[src/rtl/codificador_teclado_pkg.sv]
// codificador_teclado_pkg: shared BCD widths, FSM states and keypad helpers
package codificador_teclado_pkg;
  localparam int BCD_W = 4;
  localparam logic [BCD_W-1:0] MAX_SEC_TENS = 4'd5;
  typedef enum logic [1:0] {
    ST_IDLE         = 2'd0,
    ST_DEBOUNCE     = 2'd1,
    ST_WAIT_RELEASE = 2'd2
  } estado_t;
  function automatic logic es_onehot(input logic [9:0] v);
    return (v != 10'd0) && ((v & (v - 10'd1)) == 10'd0);
  endfunction
  function automatic logic [BCD_W-1:0] codifica(input logic [9:0] v);
    logic [BCD_W-1:0] c;
    c = '0;
    for (int k = 0; k < 10; k++) c = c | (v[k] ? BCD_W'(k) : '0);
    return c;
  endfunction
endpackage

[src/rtl/sincronizador_2ff.sv]
// sincronizador_2ff: two-flop synchroniser with synchronous active-low reset
module sincronizador_2ff #(
  parameter int W = 1
) (
  input  logic         clk,
  input  logic         rst_n,
  input  logic [W-1:0] d,
  output logic [W-1:0] q
);
  logic [W-1:0] meta;
  always_ff @(posedge clk)
    if (!rst_n) {q, meta} <= '0;
    else        {q, meta} <= {meta, d};
endmodule

[src/rtl/codificador_teclado.sv]
// codificador_teclado: debounced 10-key keypad encoder shifting BCD digits into an M:SS entry
module codificador_teclado
  import codificador_teclado_pkg::*;
#(
  parameter int DEBOUNCE_CYCLES = 4,
  parameter int CNT_W           = 3
) (
  input  logic             clk,
  input  logic             rst_n,
  input  logic [9:0]       keypad,
  input  logic             load_en,
  input  logic             clear_in,
  output logic [BCD_W-1:0] min,
  output logic [BCD_W-1:0] sec_tens,
  output logic [BCD_W-1:0] sec_ones,
  output logic             digit_valid,
  output logic             entry_nonzero
);
  logic [9:0]       keypad_s;
  estado_t          estado;
  logic [BCD_W-1:0] code;
  logic [CNT_W-1:0] cnt;
  logic [1:0]       warm;
  logic             armed;
  sincronizador_2ff #(.W(10)) u_sync (.clk(clk), .rst_n(rst_n), .d(keypad), .q(keypad_s));
  assign entry_nonzero = |{min, sec_tens, sec_ones};
  // a key already held through reset must be seen released before it can be captured
  always_ff @(posedge clk) begin
    if (!rst_n) begin
      {min, sec_tens, sec_ones} <= '0;
      digit_valid <= 1'b0;
      estado <= ST_IDLE;
      code <= '0;
      cnt <= '0;
      warm <= '0;
      armed <= 1'b0;
    end else begin
      warm <= {warm[0], 1'b1};
      armed <= armed | (warm[1] & ~|keypad_s);
      digit_valid <= 1'b0;
      if (clear_in) begin
        {min, sec_tens, sec_ones} <= '0;
        estado <= ST_WAIT_RELEASE;
      end else begin
        case (estado)
          ST_IDLE:
            if (armed && load_en && es_onehot(keypad_s)) begin
              code <= codifica(keypad_s);
              cnt <= CNT_W'(1);
              estado <= ST_DEBOUNCE;
            end
          ST_DEBOUNCE:
            if (keypad_s != (10'd1 << code) || !load_en) estado <= ST_WAIT_RELEASE;
            else if (cnt == CNT_W'(DEBOUNCE_CYCLES - 1)) begin
              min <= sec_tens;
              sec_tens <= (sec_ones > MAX_SEC_TENS) ? MAX_SEC_TENS : sec_ones;
              sec_ones <= code;
              digit_valid <= 1'b1;
              estado <= ST_WAIT_RELEASE;
            end else cnt <= cnt + 1'b1;
          ST_WAIT_RELEASE:
            if (~|keypad_s) estado <= ST_IDLE;
          default: estado <= ST_IDLE;
        endcase
      end
    end
  end
endmodule
[config.mk]
export PLATFORM = ihp-sg13g2
export DESIGN_NAME = codificador_teclado
export DESIGN_NICKNAME = d
export VERILOG_FILES = /design/src/rtl/codificador_teclado_pkg.sv /design/src/rtl/sincronizador_2ff.sv /design/src/rtl/codificador_teclado.sv
export SDC_FILE = /design/constraint.sdc
export NUM_CORES = 1
export LEC_CHECK = 0
export BUFFER_PORTS_ARGS = -buffer_cell sg13g2_buf_2
export CORE_MARGIN = 22
export CORE_UTILIZATION = 25
export CTS_CLUSTER_DIAMETER = 100
export DETAILED_ROUTE_END_ITERATION = 8
export RECOVER_POWER = 50
export REMOVE_ABC_BUFFERS = 1
export SKIP_CTS_REPAIR_TIMING = 1
export SLEW_MARGIN = 20
export SYNTH_ARGS = -nofsm -noshare
export SYNTH_HDL_FRONTEND = slang
export SYNTH_SLANG_ARGS = --single-unit
[constraint.sdc]
create_clock -name clk -period 1.4 [get_ports clk]
set_input_delay 0 -clock clk [delete_from_list [all_inputs] [get_ports clk]]
set_output_delay 0 -clock clk [all_outputs]
set_load 0.05 [all_outputs]
## Word level (Yosys, flattened, before mapping)

Cells that the tools add are included.
Widths: inputs -> output; s select.

- Add/subtract/negate cells: 2
- Multipliers: 0
- Div/mod/pow operators: 0
- $lt $le $gt $ge: 1
- Eq/ne operators: 12
- Shift operators: 1
- Muxes and demuxes: 22
- Bitwise gates (word level): 15
- Reductions and logical operators: 19

Operator list:

| cell | number |
|---|---|
| $mux 3 | 7 |
| $mux 2 | 7 |
| $mux 4 | 3 |
| $reduce_and 3->1 | 4 |
| $reduce_or 12->1 | 1 |
| $and 10x10->10 | 1 |
| $logic_not 10->1 | 1 |
| $ne 10x10->1 | 1 |
| $reduce_bool 10->1 | 1 |
| $reduce_or 10->1 | 1 |
| $shl 1x4->10 const A | 1 |
| $sub 10x1->10 const B | 1 |
| $ne 3x3->1 const B | 3 |
| $or 3x3->3 | 3 |
| $ne 2x2->1 const B | 4 |
| $pmux 2 s3 | 1 |
| $pmux 3 s2 | 1 |
| $reduce_and 5->1 | 1 |
| $gt 4x3->1 const B | 1 |
| $ne 4x4->1 const B | 1 |
| $not 1->1 | 4 |
| $or 3x4->4 | 1 |
| $or 4x4->4 | 1 |
| $reduce_or 4->1 | 1 |
| other kinds (16) | 21 |

- Bits in registers: 45
- Latch bits: 0
- Memory bits (writable): 0
- Bits in read-only memories: 0
- Bits of input ports: 14
- Word-level logic and storage cells: 85
- Memories kept: 0

## Logic depth before layout (Yosys ltp)

Gate-level depths: netlist (run 1).

- Depth in word-level cells: 9
- Mapped depth: 9
- Mapped depth without buffers: 6

## By module

A second synthesis (run 1) with hierarchy kept.

- Cell total of the unflattened synthesis: 230
- Area total of the unflattened synthesis: 4102.1 sq um

By module, submodules not included:

| module | times used | cells an instance | area an instance (sq um) |
|---|---|---|---|
| codificador_teclado | 1 | 187 | 2886.5 |
| sincronizador_2ff | 1 | 43 | 1215.6 |

## Worst setup path before layout (run 1)

Ideal clock, no wire load.

- Kind: reg-to-reg
- From: register code[3]
- To: register sec_tens[0]
- Arrival: 1229 ps
- Required time: 1278 ps
- Setup slack: 49 ps
- Stages on the path, launching flop included: 10
- Path buffers: 3
- Period minus slack after synthesis: 1351 ps
- Path through: dfrbpq_1 > buf_4 > inv_1 > nor4_1 > o21ai_1 > a221oi_1 > buf_2 > and4_1 > buf_8 > mux2_1

- Cells in the longest elaborated chain, start to end: 5

RTL lines:

| item | RTL line | source |
|---|---|---|
| start, declared | codificador_teclado.sv:21 | `logic [BCD_W-1:0] code;` |
| start signal, assigned | codificador_teclado.sv:48 | `code <= codifica(keypad_s);` |
| $shl 1x4->10 | codificador_teclado.sv:53 | `if (keypad_s != (10'd1 << code) \|\| !load_en) estado <= ST_WAIT_RELEASE;` |
| $ne 10x10->1 | codificador_teclado.sv:53 |  |
| $logic_or 1x1->1 | codificador_teclado.sv:53 |  |
| $not 1->1 (no source line) | -- |  |
| $reduce_and 3->1 (no source line) | -- |  |
| end signal, assigned | codificador_teclado.sv:56 | `sec_tens <= (sec_ones > MAX_SEC_TENS) ? MAX_SEC_TENS : sec_ones;` |
| end, declared | codificador_teclado.sv:14 | `output logic [BCD_W-1:0] sec_tens,` |

No other way between the ends.
A chain may end at the register's enable or synchronous reset.

## Worst setup path after layout (run 1)

- From: register u_sync.q[3]
- To: register code[2]

- Cells in the longest elaborated chain, start to end: 6
- Elaborated cells between the ends (all ways): 7

RTL lines:

| item | RTL line | source |
|---|---|---|
| start, declared | sincronizador_2ff.sv:8 | `output logic [W-1:0] q` |
| start signal, assigned | sincronizador_2ff.sv:13 | `else {q, meta} <= {meta, d};` |
| $sub 10x1->10 | codificador_teclado_pkg.sv:11 | `return (v != 10'd0) && ((v & (v - 10'd1)) == 10'd0);` |
| $and 10x10->10 | codificador_teclado_pkg.sv:11 |  |
| $logic_not 10->1 | codificador_teclado_pkg.sv:11 |  |
| $logic_and 1x1->1 * | codificador_teclado_pkg.sv:11 |  |
| $logic_and 1x1->1 * | codificador_teclado.sv:47 | `if (armed && load_en && es_onehot(keypad_s)) begin` |
| $reduce_and 3->1 (no source line) * | -- |  |

Every way passes the cells marked *; elsewhere a longest branch is shown, timed or not.

==> results of run 1 <==
## registers in the layout, indices dropped and copies added (netlist names)
name,flops
u_sync.meta,10
min,3
armed,1
sec_ones,4
digit_valid,1
sec_tens,3
u_sync.q,10
warm,2
estado,2
code,4
cnt,3
## metal layers
metal / part of all wire / vias up
Metal3: 0.45 / 29
Metal1: - / 1076
Metal5: 0 / -
Metal2: 0.53 / 829
Metal4: 0.025 / 0
## through the flow
step / utilization / TNS [ns]
detailed placement: 0.289 / -0.319
global placement: 0.289 / 0
finish: 0.320 / 0
CTS: 0.298 / -0.558
global route: 0.320 / -1.10
floorplan: - / -1.71
## worst paths after layout
path | start | to | cells after the start
setup / recovery | u_sync.q[3]$_SDFF_PN0_ | code[2]$_SDFFE_PN0P_ | 7
hold / removal | load_en | cnt[0]$_SDFFE_PN0P_ | 6
setup reg to reg | u_sync.q[3]$_SDFF_PN0_ | code[2]$_SDFFE_PN0P_ | 7
hold reg to reg | u_sync.meta[9]$_SDFF_PN0_ | u_sync.q[9]$_SDFF_PN0_ | 1
## power by group
group          internal (mW)  switching [mW]
Clock                  0.247           0.278
Sequential              1.69          0.0169
Combinational         0.0839          0.0855
Total                   2.02           0.381
## area by class of cell
| type | count | share of cell area |
|---|---|---|
| Clock buffer | 9 | 0.0243 |
| Clock inverter | 5 | 0.00507 |
| Inverter | 8 | 0.00811 |
| Multi-Input combinational cell | 177 | 0.357 |
| Sequential cell | 43 | 0.395 |
| Tie cell | 45 | 0.0608 |
| Timing Repair Buffer | 81 | 0.150 |
## critical path: cells and delay by family, from the launching register on
kind | cells | cell delay [ns]
AND/OR/NAND/NOR | 3 | 0.44
flip-flops | 1 | 0.20
AO/OA/AOI/OAI | 2 | 0.36
buffers and inverters | 1 | 0.14
multiplexers | 1 | 0.15
## cell usage in the layout, fill, tap and decap left out, types with 3 or more instances in the layout
cell	instances
tiehi	43
buf_1	42
and2_1	39
dfrbpq_1	33
buf_2	23
nor2_1	19
mux2_1	14
inv_1	13
dlygate4sd3_1	12
o21ai_1	11
nor4_1	10
dfrbpq_2	10
a21oi_1	9
buf_4	9
nand2_1	8
or2_1	7
nor4_2	7
nand3_1	6
nand2b_1	6
nor3_1	6
or3_1	4
buf_8	4
a21o_1	3
nor2b_1	3
a221oi_1	3
a21oi_2	3
nand4_1	3
and3_1	3
## cells by family (layout without fill, tap and decap cells)
family	after synthesis	in the layout
mux	14	14
simple gates	130	130
buf+inv	23	103
other cells	2	45
xor+xnor	1	1
flops	43	43
compound gates	32	32
==> results.md, run 1 <==
* Buffer depth of the longest clock path at 2
* # DRC at 0
* Tot GR Track Use at 0.0335
* DIE HEIGHT at ~170 um
* Synth area leader: dfrbpq_1
* HPWL after detailed placement at 5.49 mm
* Simple-Gate Fraction of Synth Area at 0.294
* R2R Setup Slk at 0.01 ns
* I/O Pins at 28
* XOR/XNOR share of the synthesized area at 0.00340
* Setup violations, final at 0
* Inst Count DP at 330
* Post-synth cell types at 34
* CTS tree: done
* Register clock-pin slew on the reported worst setup and hold paths at around 0.050 ns
* Min cycle time layout at 1.39 ns
* FILL cells at 1127
* Synth warn at 1
* Cell Pwr Density at 448 mW/mm^2
* Post-synthesis register bit count at 43
* Clock Sinks at 43
* Multiplexer share of the synthesized area at 0.0595
* Final GP Congestion at 0.499
* Final WS setup at 0.0117 ns
* Sequential share of the synthesized area at 0.494
* WS Path Type: reg2reg
* Vias/cell at 5.26
* Crit-path max cell delay at 0.25 ns
* CP Max Fanout at 6
* Clk_skew at 0.00570 ns
* Largest family of logic cells by synthesized area: simple AND/OR/NAND/NOR gates
* DRT Metal2 WL at about 4.0 mm
* TritonCTS Buffers at 9
* Core Region at 0.0168 sq mm
* Vias at 1934
* Period Utilization, post-route at 0.992
* Total grt overflow at 0
* Setup WS pre-CTS at -0.0413 ns
* HP Class: in2reg
* Slew margin rel. at 0.873
* Non-filler cells, final at 368
* Worst hold slack at 0.169 ns
* Mapped Cells at between 200 and 250
* Design Area, Final at 0.00537 sq mm
* Largest net degree at the start of global routing at 9
* Cell area after synthesis at ~0.0043 sq mm
* Metal3 usage at 0.0554
* Crit path required time at 1.52 ns
* Placed cell areas at 0.00484 sq mm
* Layout cell share with drive strength beyond 1 at 0.171
* Total power at 2.41 mW
* Syn-to-layout area delta at 25.9%
* Max-cap violations at 0
* Layout Nets at between 300 and 400
* Number of diodes at 0
* Ys flop type: dfrbpq_1
* # Taps at 0
* Drt initial violations at 77
* Max-slew violations at 0
* Die X at 175 um
* Routed wl Metal3 at roughly 3.4 mm
* Share of the synthesized area in the top cell type at 0.494
* Number of global-route vias before repair at slightly below 2000
* Synth top area cells: dfrbpq_1 49%, and2_1 8.3%, mux2_1 6.0%, nor4_1 3.6%, nor2_1 3.2%
* Clk Latency, worst-skew pair at about 0.23 ns
* Post-DRT Antenna Nets at 0
* DRT Wirelength at 7.53 mm
* PortBufs at 25
* Area of the multi-input gates at 0.00192 sq mm
* Metal4 usage at 0
* Pins over their fanout limit at 0
* Wire per inst at approximately 20 um
* VDD IR max at 4.32 mV
* Critical-path cell list: nor4_2, a21oi_1, a221oi_1, nand3_1, buf_2, mux2_1, and2_1
* Final Hold Violating Endpoints at 0
* Critical Path Source Type: flip-flop
* Metal4 routed WL at 188 um
* Root buf cell: buf_4
* Cell with the most instances after synthesis: dfrbpq_1
* CP endpoint kind: flip-flop
* Status: complete, no violations
* Pin slew with the least headroom to its limit at about 0.32 ns
* 1st-pass router iterations at 4
* Busiest metal layer after global routing: Metal2
* Metal2 Use GR at 0.0817
* First-pass GRT wire length at about 12 mm
* Starting density of the core at 0.254
* Top post-synthesis cells by count: 43 x dfrbpq_1, 39 x and2_1, 19 x nor2_1
* Leakage at 734 nW
* Post-synthesis compound-gate area fraction at 0.0761
* Core Rows at 34
* Fmax at 720 MHz
* Die area at 0.0305 sq mm
* Unrepaired setup endpoints after global routing: yes
* Slowest cell on the critical path: a221oi_1
* Worst Path Arrival at 1.51 ns
* Syn Area/Cell at between 15 and 20 sq um
* Total number of H-tree levels at 3
* Reg area at 0.00212 sq mm
* Initial antenna violation count at 0
No activity file was read; power rests on OpenSTA's default activity.
==> inputs of run 2 (changes only) <==
==> constraint.sdc (replaced) <==
create_clock -name clk -period 1.4 [get_ports clk]
set_input_delay 0.28 -clock clk [delete_from_list [all_inputs] [get_ports clk]]
set_output_delay 0.28 -clock clk [all_outputs]
set_load 0.05 [all_outputs]
==> run 2 against run 1 <==
Effect of this change: the run now ends with setup timing unresolved; critical path depth up 3; sequential power is essentially flat; via count decreased by 0.21%; register-to-register slack worse by 0.03 ns; critical path type unchanged; critical endpoint is now cnt[0]$_SDFFE_PN0P_; largest cell class unchanged.
==> results.md, run 2 (synthesis gave the netlist of run 1 again) <==
* Leakage at 739 nW
* Number of diodes at 0
* # Taps at 0
* PortBufs at 25
* Crit-path max cell delay at around 0.23 ns
* Wire per inst at 21.0 um
* Critical Path Source Type: flip-flop
* VDD IR max at 6.71 mV
* HP Class: in2reg
* Total grt overflow at 0
* # DRC at 0
* Final GP Congestion at 0.498
* Core Rows at 34
* Max-slew violations at 0
* HPWL after detailed placement at 5.39 mm
* Register clock-pin slew on the reported worst setup and hold paths at about 0.050 ns
* Tot GR Track Use at 0.0332
* Largest net degree at the start of global routing at 9
* Layout Utilization at 0.313
* Cell Pwr Density at 456 mW/mm^2
* Total number of H-tree levels at 3
* FILL cells at approximately 1100
* Drt initial violations at 76
* Inst Count DP at 330
* Max-cap violations at 0
* Root buf cell: buf_4
* Status: finished, violations left
* Final Hold Violating Endpoints at 0
* Number of global-route vias before repair at 1861
* Clk_skew at 0.0118 ns
* Worst Path Arrival at 1.53 ns
* Buffer depth of the longest clock path at 2
* Crit path required time at 1.51 ns
* Die area at 0.0305 sq mm
* Top cell by count, worst path: buf_1
* Design Area, Final at 0.00525 sq mm
* Layout Nets at roughly 370
* Fmax at 705 MHz
* Final WS setup at -0.0193 ns
* Setup TNS at -0.0193 ns
* Setup violations, final at 1
* First-pass GRT wire length at 11.4 mm
* DRT Wirelength at about 7.6 mm
* Period Utilization, post-route at 1.01
* Post-DRT Antenna Nets at 0
* Initial antenna violation count at 0
* I/O Pins at 28
* Min cycle time layout at 1.42 ns
* Non-filler cells, final at between 300 and 400
* Placed cell areas at 0.00484 sq mm
* Die X at 175 um
* Vias at 1930
* Crit-path leading delay family: buffers and inverters
* Slew margin rel. at 0.881
* Worst Path Buf+Inv at 5
* Most frequent cells in the layout: 44 x buf_1, 43 x tiehi, 39 x and2_1, 35 x dfrbpq_1, 27 x buf_2
* TritonCTS Buffers at 9
* WS Path Type: reg2reg
* Layout cell share with drive strength beyond 1 at 0.187
* Pins over their fanout limit at 0
* DIE HEIGHT at 175 um
* Most common cell after layout, fill and taps aside: buf_1
* Pin slew with the least headroom to its limit at 0.297 ns
* Slowest cell on the critical path: dfrbpq_2
* Violated checks: setup timing
* Clock Sinks at 43
* Syn-to-layout area delta at 22.9%
* Setup WS pre-CTS at -0.00811 ns
* Starting density of the core at 0.254
* Unrepaired setup endpoints after global routing: yes
* CP Max Fanout at 6
* Clk Latency, worst-skew pair at 0.23 ns
* Total power at 2.39 mW
* 1st-pass router iterations at 4
* CTS tree: done
* CP endpoint kind: flip-flop
* Critical-path cell list: buf_1, buf_1, nor4_2, o21ai_1, buf_1, nor4_2, buf_2, buf_1, and3_1, nor4_2
* Vias/cell at 5.32
* Worst hold slack at 0.201 ns
* Core Region at between 0.015 and 0.02 sq mm
[run 2: layout make-up]
class	instances	area [sq um]	area share
inverters	8	43.5	0.00830
flip-flops and latches	43	2120	0.404
repair buffers	76	664	0.127
clock buffers	9	131	0.0249
multi-input cells	177	1930	0.368
clock inverters	5	27.2	0.00519
tie cells	45	327	0.0623
[run 2: path summary, 6_finish.rpt]
path | start | endpoint | slack, ns | cells past startpoint
max reg2reg | code[2]$_SDFFE_PN0P_ | cnt[0]$_SDFFE_PN0P_ | -0.02 | 10
min | keypad[1] | u_sync.meta[1]$_SDFF_PN0_ | 0.20 | 2
max | code[2]$_SDFFE_PN0P_ | cnt[0]$_SDFFE_PN0P_ | -0.02 | 10
min reg2reg | u_sync.meta[5]$_SDFF_PN0_ | u_sync.q[5]$_SDFF_PN0_ | 0.25 | 1
[run 2: where the power goes]
group          total, mW  internal (mW)  switching, mW
Clock              0.529          0.247          0.282
Combinational      0.156         0.0690         0.0865
Sequential          1.71           1.69         0.0153
Total               2.39           2.01          0.383
[run 2: routing by layer]
layer / wire length, um / GRT usage / vias up
Metal5: 59 / 0 / -
Metal1: - / - / 1066
Metal2: 3980 / 0.0801 / 802
Metal4: 349 / 0 / 4
Metal3: 3230 / 0.0553 / 58
==> inputs of run 3 (changes only) <==
--- a/config.mk
+++ b/config.mk
@@ -16,4 +16,5 @@
 export SLEW_MARGIN = 20
 export SYNTH_ARGS = -nofsm -noshare
 export SYNTH_HDL_FRONTEND = slang
+export SYNTH_HIERARCHICAL = 1
 export SYNTH_SLANG_ARGS = --single-unit
==> run 3 against run 2 <==
Effect of this change: the run now ends clean; critical path type unchanged; wire length is 2.6% lower; sequential share of layout area is 0.51 points higher; clock power is 2% lower; area after synthesis is 3.9% lower; global-route usage is 0.066 points higher; cell count is 3.0% lower; first-iteration DRC count is 110% higher; synthesized cell count is 6.1% lower; highest routed layer is now Metal4; maximum frequency is 2.2% higher; largest cell class unchanged; via count is 4.8% lower; critical path depth is 1 higher; setup slack better by 0.031 ns.
==> results.md, run 3 <==
* Status: complete, no violations
* FF-to-FF path depth at 11
* Total grt overflow at 0
* Share of the synthesized area in the top cell type at 0.514
* HPWL after detailed placement at 5.58 mm
* PortBufs at 25
* Unrepaired setup endpoints after global routing: yes
* Layout cell share with drive strength beyond 1 at 0.241
* I/O Pins at 28
* Inst Count DP at 321
* DRT Wirelength at 7.43 mm
* Syn-to-layout area delta at 26.0%
* Initial antenna violation count at 0
* Die area at 0.0296 sq mm
* Wire per inst at 21.1 um
* Vias/cell at 5.22
* TritonCTS Buffers at 9
* Setup violations, final at 0
* Worst Path Arrival at 1.50 ns
* Critical Path Source Type: flip-flop
* First-pass GRT wire length at 11.1 mm
* Layout Utilization at 0.324
* Layout Nets at 363
* Vias at 1838
* Final Hold Violating Endpoints at 0
* Pin slew with the least headroom to its limit at 0.259 ns
* # DRC at 0
* Buffer depth of the longest clock path at 2
* CP Max Fanout at 7
* Post-synthesis register bit count at 43
* R2R Setup Slk at 0.01 ns
* Hold Path Stages at 2
* HP Class: in2reg
* Pins over their fanout limit at 0
* Register clock-pin slew on the reported worst setup and hold paths at 0.05 ns
* Final WS setup at 0.0113 ns
* Leakage at 689 nW
* Root buf cell: buf_4
* Post-synth cell types at 36
* Final GP Congestion at 0.492
* Post-DRT Antenna Nets at 0
* Period Utilization, post-route at 0.992
* Clk_skew at between 0.005 and 0.006 ns
* Mapped Cells at 230
* Die X at 172 um
* Most frequent cells in the layout: 43 x tiehi, 40 x buf_1, 38 x dfrbpq_1, 32 x and2_1, 30 x buf_2
* Cell area after synthesis at 0.00410 sq mm
* Total number of H-tree levels at 3
* Clock Sinks at 43
* Synth area leader: dfrbpq_1
* Fmax at 720 MHz
* Min cycle time layout at approximately 1.4 ns
* Number of global-route vias before repair at between 1500 and 2000
* Worst r2r src: code[2]$_SDFFE_PN0P_
* # Taps at 0
* Max-cap violations at 0
* DIE HEIGHT at 172 um
* VDD IR max at between 5 and 6 mV
* Synth top area cells: dfrbpq_1 51%, and2_1 7.1%, buf_8 4.0%, nor2_1 3.7%, a21oi_1 2.7%
* Slew margin rel. at 0.897
* Cell Pwr Density at 459 mW/mm^2
* Setup WS pre-CTS at -0.0340 ns
* Number of diodes at 0
* Clk Latency, worst-skew pair at 0.23 ns
* Core Region at between 0.015 and 0.02 sq mm
* Top post-synthesis cells by count: 43 x dfrbpq_1, 32 x and2_1, 21 x nor2_1
* CP endpoint kind: flip-flop
* Drt initial violations at roughly 160
* CP startpoint: code[2]$_SDFFE_PN0P_
* Core Rows at 33
* Syn Area/Cell at 17.8 sq um
* 1st-pass router iterations at 4
* Hold path start: keypad[4]
* Ys flop type: dfrbpq_1
* Crit path required time at roughly 1.5 ns
* CTS tree: done
* Non-filler cells, final at approximately 350
* Cell with the most instances after synthesis: dfrbpq_1
* Max-slew violations at 0
* Most common cell after layout, fill and taps aside: tiehi
* Starting density of the core at 0.258
* Largest net degree at the start of global routing at 9
* Tot GR Track Use at 0.0338
* WS Path Type: reg2reg
* Sequential share of the synthesized area at 0.514
* Synth warn at 4
-- run 3: through the flow --
| step | setup TNS [ns] | hold slack [ns] | power (mW) | instance area, sq um |
|---|---|---|---|---|
| 2_1_floorplan | -3.80 | 0.244 | 1.80 | 4160 |
| 3_5_place_dp | -0.254 | 0.250 | 1.86 | 4700 |
| 5_1_grt | -0.925 | 0.180 | 2.46 | 5170 |
| 3_3_place_gp | -0.0192 | 0.249 | 1.85 | 4700 |
| 6_report | 0 | 0.203 | 2.37 | 5170 |
| 4_1_cts | -0.465 | 0.185 | 2.39 | 4860 |
-- run 3: kinds of logic after synthesis --
group | after synthesis | share of synthesized area
DFF | 43 | 0.514
xor gates and xnor gates | 1 | 0.00354
muxes | 8 | 0.0372
other | 3 | 0.00531
AOI/OAI and AO/OA | 28 | 0.0698
buffers and inverters | 20 | 0.0721
and+or+nand+nor | 127 | 0.299
-- run 3: final timing paths --
kind	endpoint
hold reg to reg	u_sync/q[8]$_SDFF_PN0_
setup / recovery	sec_ones[2]$_SDFFE_PP0P_
setup reg to reg	sec_ones[2]$_SDFFE_PP0P_
hold / removal	u_sync/meta[4]$_SDFF_PN0_
-- run 3: layer usage --
layer	global-route usage	up-vias	wire length, um
Metal1	-	1023	-
Metal4	0	0	199
Metal2	0.0854	775	3980
Metal3	0.0536	40	3250
Metal5	0	-	0
-- run 3: layout make-up --
type,instances,area (sq um)
tie,45,327
fill,1073,10800
clock inverter,5,27.2
multi-input combinational,164,1790
inverter,8,49.0
sequential,43,2120
clock buffer,9,131
timing repair buffer,78,733
-- run 3: worst max-delay path, cell delays in order, from the launching register on --
cell and delay (ns):
dfrbpq_2 0.21, buf_8 0.08, buf_1 0.07, inv_1 0.06
nand3_1 0.07, and4_2 0.12, nor3_2 0.09, nand4_1 0.14
buf_4 0.12, buf_2 0.08, mux2_1 0.13, and2_1 0.08
-- run 3: report_power, final --
| part | internal, mW | switching (mW) |
|---|---|---|
| clock network | 0.247 | 0.272 |
| registers | 1.69 | 0.0144 |
| logic | 0.0648 | 0.0822 |
| total | 2.00 | 0.368 |
